===== src/rtl/inst_fetch_queue_pkg.sv =====
// rtl/inst_fetch_queue_pkg.sv - core-wide widths shared by the fetch queue
package inst_fetch_queue_pkg;

  localparam int IMEM_ADDR_BIT = 10;
  localparam int INST_WIDTH    = 32;
  localparam logic [INST_WIDTH-1:0] NOP_INST = 32'h0000_0000;

endpackage


===== src/rtl/fetch_queue_ctrl.sv =====
// rtl/fetch_queue_ctrl.sv - pointers, occupancy and handshake logic of the fetch queue
module fetch_queue_ctrl #(
  parameter  int DEPTH = 4,
  localparam int PW    = $clog2(DEPTH),
  localparam int CW    = PW + 1
) (
  input  logic          clk,
  input  logic          rst,
  input  logic          flush,
  input  logic          in_valid,
  input  logic          out_ready,
  output logic          in_ready,
  output logic          out_valid,
  output logic          push,
  output logic [PW-1:0] wr_ptr,
  output logic [PW-1:0] rd_ptr,
  output logic [CW-1:0] count
);

  logic [PW-1:0] wr_ptr_q, wr_ptr_d;
  logic [PW-1:0] rd_ptr_q, rd_ptr_d;
  logic [CW-1:0] count_q, count_d;
  logic          pop;

  // Handshakes depend only on registered occupancy and flush, never on out_ready.
  assign in_ready  = (count_q != CW'(DEPTH)) & ~flush;
  assign out_valid = (count_q != '0) & ~flush;
  assign push      = in_valid & in_ready;
  assign pop       = out_valid & out_ready;

  always_comb begin
    wr_ptr_d = wr_ptr_q;
    rd_ptr_d = rd_ptr_q;
    count_d  = count_q;
    if (flush) begin
      wr_ptr_d = '0;
      rd_ptr_d = '0;
      count_d  = '0;
    end else begin
      if (push) wr_ptr_d = wr_ptr_q + PW'(1);
      if (pop)  rd_ptr_d = rd_ptr_q + PW'(1);
      case ({push, pop})
        2'b10:   count_d = count_q + CW'(1);
        2'b01:   count_d = count_q - CW'(1);
        default: count_d = count_q;
      endcase
    end
  end

  always_ff @(posedge clk or posedge rst) begin
    if (rst) begin
      wr_ptr_q <= '0;
      rd_ptr_q <= '0;
      count_q  <= '0;
    end else begin
      wr_ptr_q <= wr_ptr_d;
      rd_ptr_q <= rd_ptr_d;
      count_q  <= count_d;
    end
  end

  assign wr_ptr = wr_ptr_q;
  assign rd_ptr = rd_ptr_q;
  assign count  = count_q;

endmodule


===== src/rtl/inst_fetch_queue.sv =====
// rtl/inst_fetch_queue.sv - IF-to-ID fetch queue: storage array and output masking
module inst_fetch_queue
  import inst_fetch_queue_pkg::*;
#(
  parameter int DEPTH    = 4,
  parameter int PC_BIT   = IMEM_ADDR_BIT,
  parameter int INST_BIT = INST_WIDTH
) (
  input  logic                     clk,
  input  logic                     rst,
  input  logic                     flush,
  input  logic                     in_valid,
  output logic                     in_ready,
  input  logic [PC_BIT-1:0]        in_pc_4,
  input  logic [INST_BIT-1:0]      in_inst,
  output logic                     out_valid,
  input  logic                     out_ready,
  output logic [PC_BIT-1:0]        out_pc_4,
  output logic [INST_BIT-1:0]      out_inst,
  output logic [$clog2(DEPTH):0]   count
);

  localparam int PW = $clog2(DEPTH);
  localparam int EW = PC_BIT + INST_BIT;

  logic [EW-1:0] mem_q [DEPTH];
  logic [EW-1:0] head;
  logic [PW-1:0] wr_ptr, rd_ptr;
  logic          push;

  fetch_queue_ctrl #(.DEPTH(DEPTH)) u_ctrl (
    .clk       (clk),
    .rst       (rst),
    .flush     (flush),
    .in_valid  (in_valid),
    .out_ready (out_ready),
    .in_ready  (in_ready),
    .out_valid (out_valid),
    .push      (push),
    .wr_ptr    (wr_ptr),
    .rd_ptr    (rd_ptr),
    .count     (count)
  );

  // Storage is intentionally unreset; the pointers alone define validity.
  always_ff @(posedge clk) begin
    if (push) mem_q[wr_ptr] <= {in_pc_4, in_inst};
  end

  assign head     = mem_q[rd_ptr];
  assign out_pc_4 = out_valid ? head[EW-1:INST_BIT] : '0;
  assign out_inst = out_valid ? head[INST_BIT-1:0]  : '0;

endmodule

===== config.mk =====
export PLATFORM = asap7
export DESIGN_NAME = inst_fetch_queue
export DESIGN_NICKNAME = d
export VERILOG_FILES = /design/src/rtl/inst_fetch_queue_pkg.sv /design/src/rtl/fetch_queue_ctrl.sv /design/src/rtl/inst_fetch_queue.sv
export SDC_FILE = /design/constraint.sdc
export NUM_CORES = 1
export LEC_CHECK = 0
export BUFFER_PORTS_ARGS = -buffer_cell BUFx2_ASAP7_75t_R
export CAP_MARGIN = 10
export CORE_MARGIN = 1
export CORE_UTILIZATION = 50
export CORNER = WC
export CTS_CLUSTER_DIAMETER = 20
export DETAILED_ROUTE_END_ITERATION = 12
export PLACE_DENSITY = 0.74
export SETUP_SLACK_MARGIN = 10.0
export SLEW_MARGIN = 20
export SYNTH_ARGS = -nofsm -noshare
export SYNTH_HDL_FRONTEND = slang
export SYNTH_SLANG_ARGS = --single-unit

===== constraint.sdc =====
# times in ps, capacitances in fF
create_clock -name clk -period 390 [get_ports clk]
set_input_delay 78 -clock clk [delete_from_list [all_inputs] [get_ports clk]]
set_output_delay 78 -clock clk [all_outputs]
set_load 1 [all_outputs]

-- Word level (Yosys, flattened, before mapping)
Memories as Yosys holds them, arrays and structs flattened.
Index checks and enable logic that the tools add are counted.
- memories kept: 1
- memory bits (writable): 168
- output and inout bits: 47
- input port bits: 47
- flip-flop bits (word level): 7
- bitwise operators: 5
- mux-type cells: 10
- equal/unequal tests: 3
- $add $sub $neg: 4
- reduce and logical (&&, ||, !) cells: 4
- memory list (name ; words ; width ; rd ports ; clocked after Yosys merged registers in ; write ports ; line ; source):
    mem_q ; 4 ; 42 ; 1 ; 0 ; 1 ; inst_fetch_queue.sv:26 ; logic [EW-1:0] mem_q [DEPTH];
- operators by type and width (operator ; number):
    $mux W32 ; 1
    $mux W10 ; 1
    $mux W2 ; 4
    $pmux W3 S2 ; 1
    $reduce_bool A3 Y1 ; 2
    $add A2 B1 Y2 const B ; 2
    $and A1 B1 Y1 ; 4
    $reduce_bool A2 Y1 ; 2
    $add A3 B1 Y3 const B ; 1
    $mux W3 ; 1
    $ne A3 B3 Y1 const B ; 1
    $sub A3 B1 Y3 const B ; 1
    $eq A2 B1 Y1 const B ; 1
    $eq A2 B2 Y1 const B ; 1
    $mux W1 ; 2
    $not A1 Y1 ; 1

-- Depth between registers and ports, before layout
Gate-level depths: netlist of the first run.
- word-level depth: 6
- mapped depth: 8
- depth with buffers taken out: 4

-- Cells and area by module
A second synthesis of the first run with hierarchy kept.
- cells, all modules: 991
- area, all modules: 122.836 µm²
- by module, submodules not included (module ; times used ; cells an instance ; area an instance (µm²) ; seq. area each (µm²)):
    inst_fetch_queue ; 1 ; 935 ; 115.444 ; 48.989
    fetch_queue_ctrl ; 1 ; 56 ; 7.392 ; 2.654

-- Worst setup path after synthesis of the first run
No wires, ideal clock.
- path kind: register -> output
- from: register u_ctrl.rd_ptr_q[0], in the netlist u_ctrl.rd_ptr[0]
- to: output out_pc_4[0]
- required time: 312.0 ps
- cell stages (with the launch flop): 7
- arrival time: 330.7 ps
- buffers on the path: 2
- slack: -18.7 ps
- cells stage by stage: DFFASRHQNx1 -> BUFx2 -> INVx2 -> BUFx2 -> NAND2x1 -> OA211x2 -> OA21x2
- word-level cells in the longest chain between the ends: 2
- RTL lines (element ; line ; source):
    from (decl) ; fetch_queue_ctrl.sv:21 ; logic [PW-1:0] rd_ptr_q, rd_ptr_d;
    from (signal assigned) ; fetch_queue_ctrl.sv:57 ; rd_ptr_q <= rd_ptr_d;
    $mem_v2 Z4 W42 ; - ;
    $mux W10 ; inst_fetch_queue.sv:51 ; assign out_pc_4 = out_valid ? head[EW-1:INST_BIT] : '0;
    to (decl) ; inst_fetch_queue.sv:18 ; output logic [PC_BIT-1:0] out_pc_4,
No other way between the ends.

-- Worst setup path after layout of the first run
- from: register u_ctrl.rd_ptr_q[0], in the netlist u_ctrl.rd_ptr[0]
- to: output out_inst[1]
- word-level cells in the longest chain between the ends: 2
- RTL lines (element ; line ; source):
    $mem_v2 Z4 W42 ; - ;
    $mux W32 ; inst_fetch_queue.sv:52 ; assign out_inst = out_valid ? head[INST_BIT-1:0] : '0;
    to (decl) ; inst_fetch_queue.sv:19 ; output logic [INST_BIT-1:0] out_inst,
No other way between the ends.

==> results.json, run 1 <==
{
  "outcome": "finished with violations",
  "violations": "setup timing",
  "total_power_mw": 1.49,
  "worstPathArrival_ps": 482,
  "drc_errors": 0,
  "dp_slack_ps": -41.3,
  "crit_family": "buffers and inverters",
  "postRouteAntennaNets": 0,
  "critical-path-slowest-cell": "DFFASRHQNx1",
  "async_flop_share": 0.0400,
  "worst_slew_pin_slew_ps": 106,
  "max_freq_mhz": 1790,
  "synth_warnings": 1,
  "cts_sinks": 175,
  "mostFrequentLayoutCell": "DFFHQNx1",
  "grt-ovfl-total": 0,
  "grt_pass1_wl_mm": 4.24,
  "clk_pin_slew_ps": 26,
  "cap_violations": 0,
  "reg2reg_depth": 8,
  "seq_area_frac_synth": 0.430,
  "seq_area_um2": 51.6,
  "die_h_um": 17.5,
  "place.gp.congestion": 0.543,
  "hold_path.class": "input port to flip-flop",
  "worstPathRequired_ps": 312,
  "syn_area_um2": 120,
  "cts_max_level": 4,
  "final-setup-viol-count": 216,
  "hpwl_mm": 1.62,
  "clock_latency_ps": 127,
  "cts_buffer_depth": 2,
  "core_area_um2": 238,
  "io_pins": 94,
  "drtPass1Iterations": 4,
  "relSlewSlack": 0.668,
  "drive_gt1_frac": 0.437,
  "wirelength_mm": 2.85,
  "wl_per_cell_um": 2.25,
  "clockRootBuffer": "BUFx4",
  "path_cells": "BUFx3 > BUFx12f > BUFx12f > NAND2x2 > OA211x2 > OA21x2 > BUFx3",
  "p_seq_frac": 0.481,
  "synth.distinct_cells": 28,
  "p_sw_frac": 0.275,
  "synth_cells": 945,
  "cpPeakStageDelay_ps": 108,
  "period_share": 1.44,
  "multi_input_area_um2": 58.7,
  "switchingPower_uw": 408,
  "diodes": 0,
  "dpl_cell_area_um2": 130,
  "whs_ps": 11.9,
  "combPwrFrac": 0.265,
  "synth-seq-cells": 175,
  "cp.depth": 7,
  "period_minus_slack_ps": 560,
  "io_buffers": 93,
  "area_growth_pct": 26.9,
  "internal_power_mw": 1.07,
  "vias": 9437,
  "final_util": 0.642,
  "rsz0062_at_grt": "yes",
  "finalClockSkew_ps": 9.12,
  "hold_violations": 0,
  "drt_iter0_markers": 209,
  "cp-start-kind": "flip-flop",
  "cts_tree": "done",
  "crit_fanout": 8,
  "grt_max_degree": 43,
  "drv_slew": 0,
  "fin_nets": 1188,
  "dieWidth_um": 17.5,
  "layout_common_cells": "DFFHQNx1 (168), AO21x1 (129), BUFx2 (111)",
  "track_usage": 0.108,
  "yosys_most_used_dff": "DFFHQNx1",
  "syn_avg_cell_area_um2": 0.127,
  "ir_worst_vdd_v": 0.00380,
  "final_area_um2": 153,
  "start_util": 0.506,
  "dieArea_um2": 306,
  "holdPathStages": 3,
  "power_density_nw_per_um2": 9730,
  "finalSetupTns_ps": -11830,
  "clkPwrFrac": 0.254,
  "num_rows": 57,
  "setup_ws_ps": -170,
  "final_cells": 1268,
  "worst-path-buf-inv": 4,
  "nFillCells": 1129,
  "cp-end-kind": "primary output",
  "p_leak_nw": 2240,
  "grt_pass1_vias": 8460,
  "cts_buffers": 17,
  "via_per_inst": 7.44,
  "dp_cells": 1131,
  "crit_type": "flip-flop to primary output"
}
cells in the mapped netlist (3+ instances only):
cell type	count	area (um^2)
AO21x2	39	3.98
AND2x2	3	0.262
OA211x2	90	10.5
BUFx3	11	0.962
NAND2x1	89	7.79
INVx1	95	4.16
AND3x1	4	0.350
BUFx2	69	5.03
OR3x1	4	0.350
DFFHQNx1	168	49.0
DFFASRHQNx1	7	2.65
AOI21x1	3	0.350
AO21x1	129	11.3
NOR2x1	85	7.44
BUFx6f	6	0.875
AND4x1	84	8.57
OA21x2	45	4.59
registers in the layout (all words and copies together), names as in the netlist:
register,flops
u_ctrl.rd_ptr,2
mem_q,168
u_ctrl.wr_ptr,2
u_ctrl.count,3
worst reg2reg max path, stage by stage, from the launching register on:
cell and delay (ps):
DFFASRHQNx1 94, BUFx3 40, NAND2x2 15, BUFx3 28, OA211x2 64, BUFx6f 38
NAND3x2 52, BUFx6f 54, AO21x2 33
timing repair:
| item | 4_1_cts | 5_1_grt |
|---|---|---|
| endpoints found under the setup margin | 116 | 216 |
| pin swaps | 52 | 67 |
| cloned | 18 | 13 |
| hold buffers | 46 | 0 |
| resized for setup | 137 | 100 |
| setup buffers | 15 | 17 |
| hold endpoints to repair | 91 | 0 |
area by class of cell:
type | instances | area share
multi-input cells | 586 | 0.385
flip-flops and latches | 175 | 0.339
repair buffers | 257 | 0.186
clock buffers | 21 | 0.0299
inverters | 97 | 0.0294
well taps | 114 | 0.0218
clock inverters | 11 | 0.00736
tie cells | 7 | 0.00201
cells by family (layout without fill, tap and decap cells):
group | count (synthesis) | in the layout | synth area share
buffers and inverters | 184 | 386 | 0.0950
flip-flops | 175 | 175 | 0.430
other | 1 | 7 | 0.000364
AND/OR/NAND/NOR | 275 | 275 | 0.215
AO/OA/AOI/OAI | 309 | 310 | 0.259
XOR/XNOR | 1 | 1 | 0.00133
layer usage:
metal	track usage	wire, um	vias up
M1	-	-	3629
M2	0.258	1040	5092
M3	0.217	1410	636
M4	0.0275	337	80
M5	0.0235	66	0
M6	0	0	0
M7	0	0	-
final timing paths:
kind	startpoint	end	slack [ps]
worst max register to register	u_ctrl.count[1]	mem_q[2][15]	-48
min in group asynchronous	rst	u_ctrl.count[0]	21
worst min-delay path	flush	u_ctrl.count[2]	12
worst min register to register	mem_q[2][10]	mem_q[2][10]	80
max in group asynchronous	rst	u_ctrl.rd_ptr[1]	328
worst max-delay path	u_ctrl.rd_ptr[0]	out_inst[1]	-170
power groups by stage:
stage	registers, mW	clock network [mW]	logic (mW)
after floorplan	0.716	0	0.301
after CTS	0.708	0.378	0.374
after global routing	0.721	0.390	0.414
after detailed placement	0.722	0	0.344
final	0.714	0.377	0.394
after global placement	0.722	0	0.341
No activity file was read; power rests on OpenSTA's default activity.
==> inputs of run 2 (changes only) <==
--- a/config.mk
+++ b/config.mk
@@ -17,4 +17,6 @@
 export SLEW_MARGIN = 20
 export SYNTH_ARGS = -nofsm -noshare
 export SYNTH_HDL_FRONTEND = slang
+export SYNTH_HIERARCHICAL = 1
+export SYNTH_MINIMUM_KEEP_SIZE = 0
 export SYNTH_SLANG_ARGS = --single-unit
==> results.json, run 2 <==
{
  "outcome": "finished with violations",
  "violations": "setup timing",
  "cts_buffer_depth": 2,
  "reg2reg_depth": 11,
  "start_util": 0.511,
  "internal_power_mw": 1.08,
  "period_share": 1.44,
  "worst-path-buf-inv": 4,
  "cp-end-kind": "primary output",
  "clk_pin_slew_ps": 27,
  "synth.distinct_cells": 33,
  "synthTopCellsByCount": "DFFHQNx1 (168), INVx1 (136), AO21x1 (128), OA21x2 (128), NAND2x1 (85)",
  "cap_violations": 0,
  "vias": 9286,
  "switchingPower_uw": 401,
  "synth_top_area_cell": "DFFHQNx1",
  "cp.depth": 7,
  "dieArea_um2": 312,
  "nFillCells": 1215,
  "drive_gt1_frac": 0.409,
  "hold_path.class": "input port to flip-flop",
  "clockRootBuffer": "BUFx4",
  "ir_worst_vdd_v": 0.00488,
  "final-setup-viol-count": 216,
  "layout_common_cells": "DFFHQNx1 (168), BUFx2 (154), INVx1 (133)",
  "total_power_mw": 1.49,
  "area_growth_pct": 21.2,
  "regMostFlops": "mem_q",
  "wl_per_cell_um": 2.05,
  "synth_cells": 991,
  "syn_avg_cell_area_um2": 0.124,
  "hold_violations": 0,
  "grt_pass1_vias": 8485,
  "diodes": 0,
  "p_sw_frac": 0.270,
  "track_usage": 0.0999,
  "num_rows": 57,
  "holdPathStages": 3,
  "wirelength_mm": 2.64,
  "crit_type": "flip-flop to primary output",
  "via_per_inst": 7.20,
  "drc_errors": 0,
  "drt_iter0_markers": 195,
  "worst_slew_pin_slew_ps": 166,
  "crit_family": "buffers and inverters",
  "cp-start-kind": "flip-flop",
  "cts_buffers": 17,
  "place.gp.congestion": 0.541,
  "mostFrequentLayoutCell": "DFFHQNx1",
  "synth-seq-cells": 175,
  "wl_m2_mm": 1.04,
  "io_pins": 94,
  "path_cells": "INVx4 > BUFx6f > BUFx2 > NAND2x1 > OA21x2 > AO21x1 > BUFx2",
  "finalSetupTns_ps": -19694,
  "drtPass1Iterations": 4,
  "clock_latency_ps": 126,
  "clkPwrFrac": 0.257,
  "grt-ovfl-total": 0,
  "cts_max_level": 4,
  "p_seq_frac": 0.498,
  "synth_warnings": 33,
  "die_h_um": 17.7,
  "seq_area_frac_synth": 0.420,
  "yosys_most_used_dff": "DFFHQNx1",
  "combPwrFrac": 0.246,
  "async_flop_share": 0.0400,
  "cts_sinks": 175,
  "fin_nets": 1209,
  "relSlewSlack": 0.482,
  "max_freq_mhz": 1780,
  "io_buffers": 93,
  "syn_area_um2": 123,
  "cpPeakStageDelay_ps": 105,
  "critical-path-slowest-cell": "DFFASRHQNx1",
  "grt_max_degree": 64,
  "synth_top_area_frac": 0.399,
  "postRouteAntennaNets": 0,
  "yosysMostFrequentCell": "DFFHQNx1",
  "setup_ws_ps": -171,
  "wl_m4_um": 258,
  "period_minus_slack_ps": 561,
  "rsz0062_at_grt": "yes",
  "dr_wl_m3_mm": 1.28,
  "hpwl_mm": 1.64,
  "grt_pass1_wl_mm": 4.14,
  "dieWidth_um": 17.7,
  "cts_tree": "done",
  "power_density_nw_per_um2": 9990,
  "core_area_um2": 240,
  "finalClockSkew_ps": 8.22,
  "cp_common_cell": "BUFx2",
  "largest_reg_flops": 168,
  "p_leak_nw": 2080,
  "worstPathRequired_ps": 312,
  "drv_slew": 0,
  "whs_ps": 10.7,
  "ys_top_cells_by_area": "DFFHQNx1 (40%), OA21x2 (11%), AO21x1 (9.1%)",
  "worstPathArrival_ps": 483,
  "crit_fanout": 19,
  "top_layer_used": "M5"
}
run 2: worst reg2reg max path, stage by stage, from the launching register on:
cell and delay, ps:
DFFASRHQNx1 96, BUFx2 37, BUFx3 32, NAND2x2 15
OA211x2 59, BUFx6f 34, BUFx6f 25, NAND2x2 28
NOR2x2 39, BUFx6f 40, BUFx12f 29, OA21x2 41
run 2: layer usage:
layer  vias to the layer above  GRT usage
M7                           -          0
M6                           0          0
M5                           0     0.0258
M4                          68     0.0244
M3                         573      0.197
M2                        4979      0.240
M1                        3666          -
run 2: what timing repair did:
| item | 4_1_cts | 5_1_grt |
|---|---|---|
| setup buffers | 6 | 8 |
| endpoints found under the setup margin | 216 | 216 |
| cloned | 9 | 5 |
| resized for setup | 49 | 16 |
| hold buffers | 45 | 0 |
| pin swaps | 1 | 1 |
| endpoints found under the hold margin | 50 | 0 |
run 2: worst paths after layout:
| path | start | to | slack, ps |
|---|---|---|---|
| min reg2reg | mem_q[1][18] | mem_q[1][18] | 100 |
| min | out_ready | u_ctrl/rd_ptr[0] | 11 |
| max reg2reg | u_ctrl/count[0] | mem_q[1][15] | -93 |
| max | u_ctrl/rd_ptr[1] | out_pc_4[9] | -171 |
| min in group asynchronous | rst | u_ctrl/count[1] | 23 |
| max in group asynchronous | rst | u_ctrl/rd_ptr[1] | 328 |
run 2: through the flow:
step | instances | instance area (um^2) | utilization | setup slack (ps)
CTS | 1276 | 147 | 0.612 | -171
detailed placement | 1184 | 134 | 0.557 | -48.7
finish | 1289 | 149 | 0.620 | -171
global placement | 1184 | 134 | 0.557 | -48.7
global route | 1289 | 149 | 0.620 | -190
floorplan | 997 | 126 | - | -36.4
run 2: layout make-up:
class                      count  area, um^2  area share
multi-input combinational    587        58.0       0.390
sequential                   175        51.6       0.347
timing repair buffer         233        22.9       0.154
inverter                     141        6.39      0.0429
clock buffer                  21        4.65      0.0312
tap                          114        3.32      0.0223
clock inverter                11        1.68      0.0113
tie                            7       0.306     0.00206
run 2: cells by family after synthesis:
group,count (synthesis),share of synthesized area
compound gates,306,0.245
simple gates,278,0.212
buf+inv,229,0.119
flops,175,0.420
xor+xnor,2,0.00273
other cells,1,0.000356
run 2: power by group through the flow:
stage / Sequential, mW / Combinational (mW) / Clock (mW)
after floorplan: 0.747 / 0.302 / 0
after CTS: 0.741 / 0.360 / 0.383
after global routing: 0.748 / 0.384 / 0.395
after global placement: 0.754 / 0.343 / 0
final: 0.740 / 0.365 / 0.382
after detailed placement: 0.755 / 0.346 / 0
